===== src/rtl/module_fifo_recir.sv =====
// ----------------------------------------------------------------------------
// module_fifo_recir
//
// Synchronous FIFO sitting directly behind the recirculation stage. It stores
// the words forwarded on the normal (non-return) path and hands them to the
// next stage on request. The almost-full flag goes back upstream as a pause
// request, so traffic can be diverted to the return path before words are
// lost.
//
// Ports:
//   clk_Fifo           in   single clock, all state changes on rising edge
//   reset_L            in   synchronous active-low reset
//   valid_in_Fifo      in   push request, qualifies data_in_Fifo
//   data_in_Fifo       in   word to store
//   pop_Fifo           in   read request from downstream
//   data_out_Fifo      out  registered read data
//   valid_out_Fifo     out  data_out_Fifo holds a word popped on the last edge
//   empty_Fifo         out  count == 0
//   full_Fifo          out  count == depth
//   almost_full_Fifo   out  count >= ALMOST_FULL (upstream pause)
//   almost_empty_Fifo  out  count <= ALMOST_EMPTY
//   error_Fifo         out  sticky overflow indicator, cleared only by reset
//   count_Fifo         out  current occupancy (0..depth)
// ----------------------------------------------------------------------------
module module_fifo_recir #(
    parameter int DATA_WIDTH   = 32,
    parameter int ADDR_WIDTH   = 3,
    parameter int ALMOST_FULL  = 6,
    parameter int ALMOST_EMPTY = 1
) (
    input  logic                  clk_Fifo,
    input  logic                  reset_L,
    input  logic                  valid_in_Fifo,
    input  logic [DATA_WIDTH-1:0] data_in_Fifo,
    input  logic                  pop_Fifo,
    output logic [DATA_WIDTH-1:0] data_out_Fifo,
    output logic                  valid_out_Fifo,
    output logic                  empty_Fifo,
    output logic                  full_Fifo,
    output logic                  almost_full_Fifo,
    output logic                  almost_empty_Fifo,
    output logic                  error_Fifo,
    output logic [ADDR_WIDTH:0]   count_Fifo
);

    localparam int DEPTH = 2 ** ADDR_WIDTH;

    localparam logic [ADDR_WIDTH:0]   CNT_DEPTH = (ADDR_WIDTH+1)'(DEPTH);
    localparam logic [ADDR_WIDTH:0]   CNT_AF    = (ADDR_WIDTH+1)'(ALMOST_FULL);
    localparam logic [ADDR_WIDTH:0]   CNT_AE    = (ADDR_WIDTH+1)'(ALMOST_EMPTY);
    localparam logic [ADDR_WIDTH:0]   CNT_ONE   = (ADDR_WIDTH+1)'(1);
    localparam logic [ADDR_WIDTH-1:0] PTR_ONE   = ADDR_WIDTH'(1);

    logic [DATA_WIDTH-1:0] mem [DEPTH];

    logic [ADDR_WIDTH-1:0] wr_ptr_q, wr_ptr_d;
    logic [ADDR_WIDTH-1:0] rd_ptr_q, rd_ptr_d;
    logic [ADDR_WIDTH:0]   count_q,  count_d;
    logic [DATA_WIDTH-1:0] dout_q,   dout_d;
    logic                  vout_q,   vout_d;
    logic                  err_q,    err_d;

    logic push_ok;
    logic pop_ok;

    // Flags decode only the registered count, so no input reaches an output
    // combinationally.
    assign empty_Fifo        = (count_q == '0);
    assign full_Fifo         = (count_q == CNT_DEPTH);
    assign almost_full_Fifo  = (count_q >= CNT_AF);
    assign almost_empty_Fifo = (count_q <= CNT_AE);

    // A push while full is dropped even if a pop frees a slot on the same
    // edge; a pop while empty is ignored even if a push arrives with it.
    assign push_ok = valid_in_Fifo & ~full_Fifo;
    assign pop_ok  = pop_Fifo & ~empty_Fifo;

    always_comb begin
        wr_ptr_d = wr_ptr_q;
        rd_ptr_d = rd_ptr_q;
        count_d  = count_q;
        dout_d   = dout_q;
        vout_d   = 1'b0;
        err_d    = err_q;

        if (push_ok) begin
            wr_ptr_d = wr_ptr_q + PTR_ONE;
        end
        if (valid_in_Fifo && full_Fifo) begin
            err_d = 1'b1;
        end
        if (pop_ok) begin
            dout_d   = mem[rd_ptr_q];
            rd_ptr_d = rd_ptr_q + PTR_ONE;
            vout_d   = 1'b1;
        end

        case ({push_ok, pop_ok})
            2'b10:   count_d = count_q + CNT_ONE;
            2'b01:   count_d = count_q - CNT_ONE;
            default: count_d = count_q;
        endcase
    end

    always_ff @(posedge clk_Fifo) begin
        if (!reset_L) begin
            wr_ptr_q <= '0;
            rd_ptr_q <= '0;
            count_q  <= '0;
            dout_q   <= '0;
            vout_q   <= 1'b0;
            err_q    <= 1'b0;
        end else begin
            wr_ptr_q <= wr_ptr_d;
            rd_ptr_q <= rd_ptr_d;
            count_q  <= count_d;
            dout_q   <= dout_d;
            vout_q   <= vout_d;
            err_q    <= err_d;
        end
    end

    // Storage array is not cleared on reset; the pointers make stale words
    // unreachable.
    always_ff @(posedge clk_Fifo) begin
        if (reset_L && push_ok) begin
            mem[wr_ptr_q] <= data_in_Fifo;
        end
    end

    assign data_out_Fifo  = dout_q;
    assign valid_out_Fifo = vout_q;
    assign error_Fifo     = err_q;
    assign count_Fifo     = count_q;

endmodule


===== config.mk =====
export PLATFORM = asap7
export DESIGN_NAME = module_fifo_recir
export DESIGN_NICKNAME = d
export VERILOG_FILES = /design/src/rtl/module_fifo_recir.sv
export SDC_FILE = /design/constraint.sdc
export NUM_CORES = 1
export LEC_CHECK = 0
export BUFFER_PORTS_ARGS = -buffer_cell BUFx2_ASAP7_75t_R
export CORE_AREA = 1 1 20.2 20.4
export CORNER = BC
export DETAILED_ROUTE_END_ITERATION = 10
export DIE_AREA = 0 0 21.2 21.4
export HOLD_SLACK_MARGIN = 12.0
export PLACE_DENSITY = 0.83
export SKIP_CTS_REPAIR_TIMING = 1
export SYNTH_ARGS = -nofsm -noshare
export SYNTH_HDL_FRONTEND = slang
export SYNTH_SLANG_ARGS = --single-unit

===== constraint.sdc =====
# times in ps, capacitances in fF
create_clock -name clk_Fifo -period 170 [get_ports clk_Fifo]
set_input_delay 42.5 -clock clk_Fifo [delete_from_list [all_inputs] [get_ports clk_Fifo]]
set_output_delay 42.5 -clock clk_Fifo [all_outputs]
set_load 0.5 [all_outputs]

==> results of run 1 <==
## cell usage in the layout (no fill, tap or decap), types with 2 or more instances in the layout
master,n
AND2x2,46
AND3x1,163
AND4x1,66
AND4x2,2
AO21x1,200
AO21x2,60
AO32x1,32
BUFx10,2
BUFx12,2
BUFx12f,30
BUFx2,140
BUFx3,87
BUFx4,6
BUFx4f,22
BUFx6f,88
BUFx8,32
DFFHQNx1,294
DFFHQNx2,5
INVx1,260
INVx2,7
INVx4,2
NAND2x1,125
NAND2x2,8
NAND3x2,3
NOR2x1,24
NOR2x2,11
OA211x2,135
OA21x2,3
OAI21x1,3
OR3x1,66
OR4x1,3
XNOR2x2,7
## cells by family after synthesis
logic type	after synthesis
simple gates	520
compound gates	433
xor+xnor	7
flops	300
buf+inv	418
## worst max-delay path: cells and delay by family, from the launching register on
kind	cells	cell delay (ps)
buffers and inverters	3	44
flip-flops	1	43
AND/OR/NAND/NOR	1	28
## registers in the layout, summed over array words and instances, names as in the netlist
signal	flops
count_Fifo	4
data_out_Fifo	32
error_Fifo	1
mem	256
rd_ptr_q	3
valid_out_Fifo	1
wr_ptr_q	3
## routing by layer
metal,track usage [%],up-vias
M1,-,6125
M3,26.8,1707
M6,0,0
M2,27.6,8845
M4,2.30,228
M5,2.37,5
M7,0,-
## how the worst max path moves through the flow
stage             startpoint    endpoint  slack [ps]  cells after the start
6_report       count_Fifo[2]  empty_Fifo         -58                      4
5_1_grt        count_Fifo[2]  empty_Fifo         -64                      4
4_1_cts        count_Fifo[1]  empty_Fifo         -77                      4
3_5_place_dp         reset_L   mem[0][0]         -15                      6
3_3_place_gp         reset_L  mem[0][31]         -13                      6
2_1_floorplan  count_Fifo[1]   mem[5][0]         -17                      6
## through the flow
stage	cell area (um^2)	setup slack, ps
6_report	246	-58.0
5_1_grt	246	-63.7
4_1_cts	223	-77.1
3_5_place_dp	214	-15.5
3_3_place_gp	214	-13.0
2_1_floorplan	205	-17.0
## power breakdown
group          switching [mW]  internal [mW]
sequential              0.303           3.61
combinational            1.69           2.26
clock                   0.983           1.20
## cell type report
class	instances	area (um^2)	share of cell area, %
clock buffers	60	8.41	3.43
clock inverters	1	0.0729	0.0297
inverters	270	12.1	4.91
multi-input cells	961	93.5	38.1
flip-flops and latches	300	87.6	35.7
well taps	142	4.14	1.69
repair buffers	349	39.8	16.2
==> impl_metrics.csv, run 1 <==
group,metric,value,unit
outcome,status,"complete, but fails checks",
outcome,violations,"setup timing",
layout,nets,1953,
logic_synthesis,synth_fa_ha_area_share,0,%
detailed_routing,antenna_left,0,
detailed_routing,avgRoutedWirePerCell,2.69,um
logic_synthesis,synth-compound-area-share,21.5,%
layout,area_growth,20.6,%
logic_synthesis,async_reset_ff_share,0,%
detailed_routing,dr_wl_m4,889,um
hold_path,min_from,"data_in_Fifo[4]",
grt,grt_max_degree,48,
timing,setup_viol,336,
power_and_ir_drop,power_density,40900,mW/mm^2
placement,dp.cells,1864,
timing,fin_crit_sh,134,%
critical_path,path_common_cell,"BUFx3",
die,coreArea,367,um^2
die,die_area,454,um^2
layout,fin_cells,2083,
critical_path,required,128,ps
hold_path,min_path_type,"input port to register",
detailed_routing,first_pass_iters,4,
critical_path,r2r_start,"count_Fifo[1]",
clock_network,cts_buffers,35,
critical_path,crit_type,"register to output pin",
die,placementRows,71,
die,chipHeight,21.4,um
timing,holdWs,14.8,ps
detailed_routing,dr.first_iter.drc_count,457,
detailed_routing,highest_layer,"M6",
logic_synthesis,syn_avg_cell_area,0.121,um^2
grt,grt_usage,12.2,%
die,initial_core_util,55.4,%
logic_synthesis,ys.warnings.count,1,
layout,fillCellCount,1581,
critical_path,max_stage_delay,43,ps
critical_path,cp_max_fo,3,
timing,tightest_slew,88.5,ps
clock_network,cts_buffer_depth,3,
power_and_ir_drop,leakagePower,187,nW
logic_synthesis,synth_xor_area_share,0.551,%
critical_path,cp_cell_sequence,"BUFx3 > AND4x2 > BUFx3 > BUFx3",
timing,finalHoldViolCount,0,
die,die_w,21.2,um
die,io_pins,78,
logic_synthesis,syn_inst,1678,
layout,final_util,66.8,%
detailed_routing,wl,5.60,mm
critical_path,worstSetupEndpointType,"output pin",
logic_synthesis,ys_types,28,
detailed_routing,via_per_inst,8.12,
grt,grt_pass1_wl,7.22,mm
critical_path,cp_data_arrival_time,186,ps
grt,grt_pass1_vias,14100,
logic_synthesis,ys_top_cells_by_count,"DFFHQNx1, INVx1, AO21x1",
clock_network,htree_levels,2,
clock_network,cts_tree,"built",
timing,finalClockSkew,4.85,ps
logic_synthesis,ys_seq_area_share,43.0,%
logic_synthesis,synth_area,204,um^2
timing,relSlewSlack,72.4,%
critical_path,r2r_slack,-49,ps
clock_network,clkLatencyLatePin,73,ps
timing,setup_slack,-58.0,ps
logic_synthesis,synth.most_common_cell,"DFFHQNx1",
timing,rsz0062_at_grt,"true",
critical_path,start_kind,"register",
critical_path,r2r_cells,8,
logic_synthesis,synth_flop_cell,"DFFHQNx1",
placement,port_buffers,77,
timing,finalSetupTns,-9862,ps
timing,min_period,228,ps
layout,layout-drive-gt1-share,36.2,%
logic_synthesis,ys_ff_latch,300,
power_and_ir_drop,finalPower,10.0,mW
grt,gr-total-overflow,0,
critical_path,r2r_end,"mem[1][15]",
placement,gp_congestion,0.570,
critical_path,slowest_stage,"DFFHQNx2",
timing,fmax,4390,MHz
layout,antenna_cells,0,
timing,slew_violations,0,
logic_synthesis,synth-simple-area-share,23.1,%
power_and_ir_drop,ir_worst_vdd,10.7,mV
detailed_routing,wl_m2,1.61,mm
logic_synthesis,netlist.area_leader.share,43.0,%
detailed_routing,vias,16900,
logic_synthesis,syn_nets,1714,
logic_synthesis,synthTopCellsByArea,"DFFHQNx1, AO21x1, OA211x2, AND3x1, INVx1",
logic_synthesis,synth_comb_area_leader,"simple AND/OR/NAND/NOR gates",
hold_path,holdPathStages,4,
detailed_routing,drc_errors,0,
clock_network,clkTransAtPathRegs,13,ps
clock_network,cts_root_buf,"BUFx4",
logic_synthesis,yosysTopAreaCell,"DFFHQNx1",
placement,dp_hpwl,2.98,mm
run,maxCapViolCount,0,
hold_path,hold_end,"mem[3][4]",
detailed_routing,m3_length,2.88,mm
clock_network,clock_sinks,300,
Note: power is estimated with default switching activity, not from simulation.
==> inputs of run 2 (changes only) <==
CORE_AREA = 1 1 22 22.2   (was 1 1 20.2 20.4)
DIE_AREA = 0 0 23 23.2   (was 0 0 21.2 21.4)
PLACE_DENSITY = 0.73   (was 0.83)
==> impl_metrics.csv, run 2 (synthesis results as in run 1) <==
group,metric,value,unit
critical_path,r2r_slack,-41,ps
clock_network,cts_tree,"built",
clock_network,cts_root_buf,"BUFx4",
critical_path,cp_data_arrival_time,182,ps
detailed_routing,dr.first_iter.drc_count,418,
critical_path,start_kind,"register",
power_and_ir_drop,combPwrFrac,38.9,%
critical_path,crit_type,"register to output pin",
critical_path,required,128,ps
detailed_routing,first_pass_iters,4,
grt,use_m3,21.9,%
layout,nets,1959,
power_and_ir_drop,pwr-share-seq,39.6,%
layout,area_growth,19.6,%
critical_path,path_depth,4,
hold_path,min_path_type,"input port to register",
critical_path,r2r_end,"mem[5][9]",
layout,antenna_cells,0,
placement,dp_hpwl,3.01,mm
grt,gr-total-overflow,0,
power_and_ir_drop,p_sw,2.88,mW
placement,preCtsSetupSlack,-15.9,ps
grt,grt_pass1_vias,13600,
outcome,status,"complete, but fails checks",
power_and_ir_drop,p_int,6.99,mW
die,initial_core_util,46.1,%
power_and_ir_drop,clock_power_share,21.5,%
critical_path,critPathTopFamily,"buffers and inverters",
timing,relSlewSlack,81.0,%
timing,slew_violations,0,
clock_network,clkTransAtPathRegs,11,ps
critical_path,r2r_cells,9,
die,die_area,534,um^2
clock_network,cts_buffers,36,
timing,fin_crit_sh,132,%
die,io_pins,78,
timing,tightest_slew,60.9,ps
grt,grt_usage,10.5,%
layout,fillCellCount,2186,
run,maxCapViolCount,0,
critical_path,cp_cell_sequence,"BUFx3 > AND4x2 > BUFx3 > BUFx3",
die,coreArea,441,um^2
grt,top_usage_layer,"M2",
timing,rsz0062_at_grt,"true",
layout,design_area,244,um^2
timing,finalSetupTns,-8656,ps
critical_path,cp_max_fo,3,
power_and_ir_drop,finalPower,9.87,mW
power_and_ir_drop,leakagePower,181,nW
power_and_ir_drop,ir_worst_vdd,18.1,mV
placement,place_area,214,um^2
layout,largest_register,"mem",
detailed_routing,antenna_left,0,
critical_path,path_common_cell,"BUFx3",
detailed_routing,drc_errors,0,
layout,fin_cells,2096,
critical_path,crit_start,"count_Fifo[2]",
die,placementRows,78,
grt,gr-usage-m4,2.00,%
detailed_routing,avgRoutedWirePerCell,2.61,um
timing,fmax,4450,MHz
layout,largest_reg_flops,256,
critical_path,r2r_start,"count_Fifo[0]",
clock_network,clock_sinks,300,
critical_path,max_stage_delay,42,ps
clock_network,clkLatencyLatePin,72,ps
placement,gp_congestion,0.554,
critical_path,crit_path_end,"empty_Fifo",
layout,final_common_cell,"DFFHQNx1",
grt,grt_max_degree,41,
timing,setup_slack,-55.0,ps
layout,final_cell_mix,"DFFHQNx1, INVx1, AO21x1, AND3x1, BUFx2",
clock_network,htree_levels,2,
critical_path,slowest_stage,"DFFHQNx2",
placement,dp.cells,1872,
placement,port_buffers,77,
critical_path,worstSetupEndpointType,"output pin",
timing,min_period,225,ps
power_and_ir_drop,power_density,40500,mW/mm^2
outcome,violations,"setup timing",
layout,layout-drive-gt1-share,35.4,%
timing,finalHoldViolCount,0,
timing,setup_viol,336,
grt,grt_pass1_wl,7.21,mm
die,die_w,23,um
die,chipHeight,23.2,um
critical_path,worst-path-buf-inv,3,
timing,finalClockSkew,5.20,ps
grt,m2_usage,25.1,%
clock_network,cts_buffer_depth,3,
detailed_routing,wl,5.48,mm
detailed_routing,vias,16500,
detailed_routing,via_per_inst,7.88,
power_and_ir_drop,switching_share,29.2,%
==> run 2: area by class of cell <==
type	instances	area, um^2	share of cell area, %
multi-input combinational	962	92.8	38.1
sequential	300	87.6	36.0
timing repair buffer	353	38.5	15.8
inverter	270	12.0	4.93
clock buffer	55	8.11	3.33
tap	156	4.55	1.87
==> run 2: per-layer routing <==
layer	wire, um	vias to the layer above
M3	2690	1359
M4	785	107
M1	-	6133
M6	4	0
M2	1910	8912
M7	0	-
M5	90	2
==> run 2: power by group through the flow <==
| stage | clock network, mW | logic (mW) | registers, mW |
|---|---|---|---|
| after floorplan | 0 | 2.57 | 3.95 |
| after global placement | 0 | 3.00 | 3.98 |
| after detailed placement | 0 | 3.03 | 3.98 |
| after CTS | 2.12 | 3.04 | 3.90 |
| after global routing | 2.21 | 3.97 | 3.93 |
| final | 2.12 | 3.84 | 3.91 |
==> run 2: worst register-to-register path, stage delays in order, from the launching register on <==
cell	delay [ps]
DFFHQNx2	42
BUFx3	17
NAND3x2	13
BUFx3	18
OA211x2	27
BUFx6f	17
BUFx6f	13
BUFx12f	13
AND4x1	30
AO21x2	13
==> run 2: worst min-delay path by stage <==
| stage | startpoint | to | slack, ps | depth (start not counted) |
|---|---|---|---|---|
| 2_1_floorplan | mem[3][0] | mem[3][0] | 43 | 2 |
| 3_3_place_gp | mem[1][0] | mem[1][0] | 44 | 2 |
| 3_5_place_dp | mem[1][0] | mem[1][0] | 44 | 2 |
| 4_1_cts | data_in_Fifo[31] | mem[0][31] | -9 | 2 |
| 5_1_grt | data_in_Fifo[2] | mem[4][2] | 12 | 4 |
| 6_report | data_in_Fifo[2] | mem[4][2] | 16 | 4 |
==> run 2: per-stage QoR <==
stage / utilization (%) / hold slack [ps]
floorplan: - / 43.4
global placement: 48.5 / 44.2
detailed placement: 48.5 / 44.2
CTS: 50.4 / -8.71
global route: 55.2 / 12.1
finish: 55.2 / 15.5
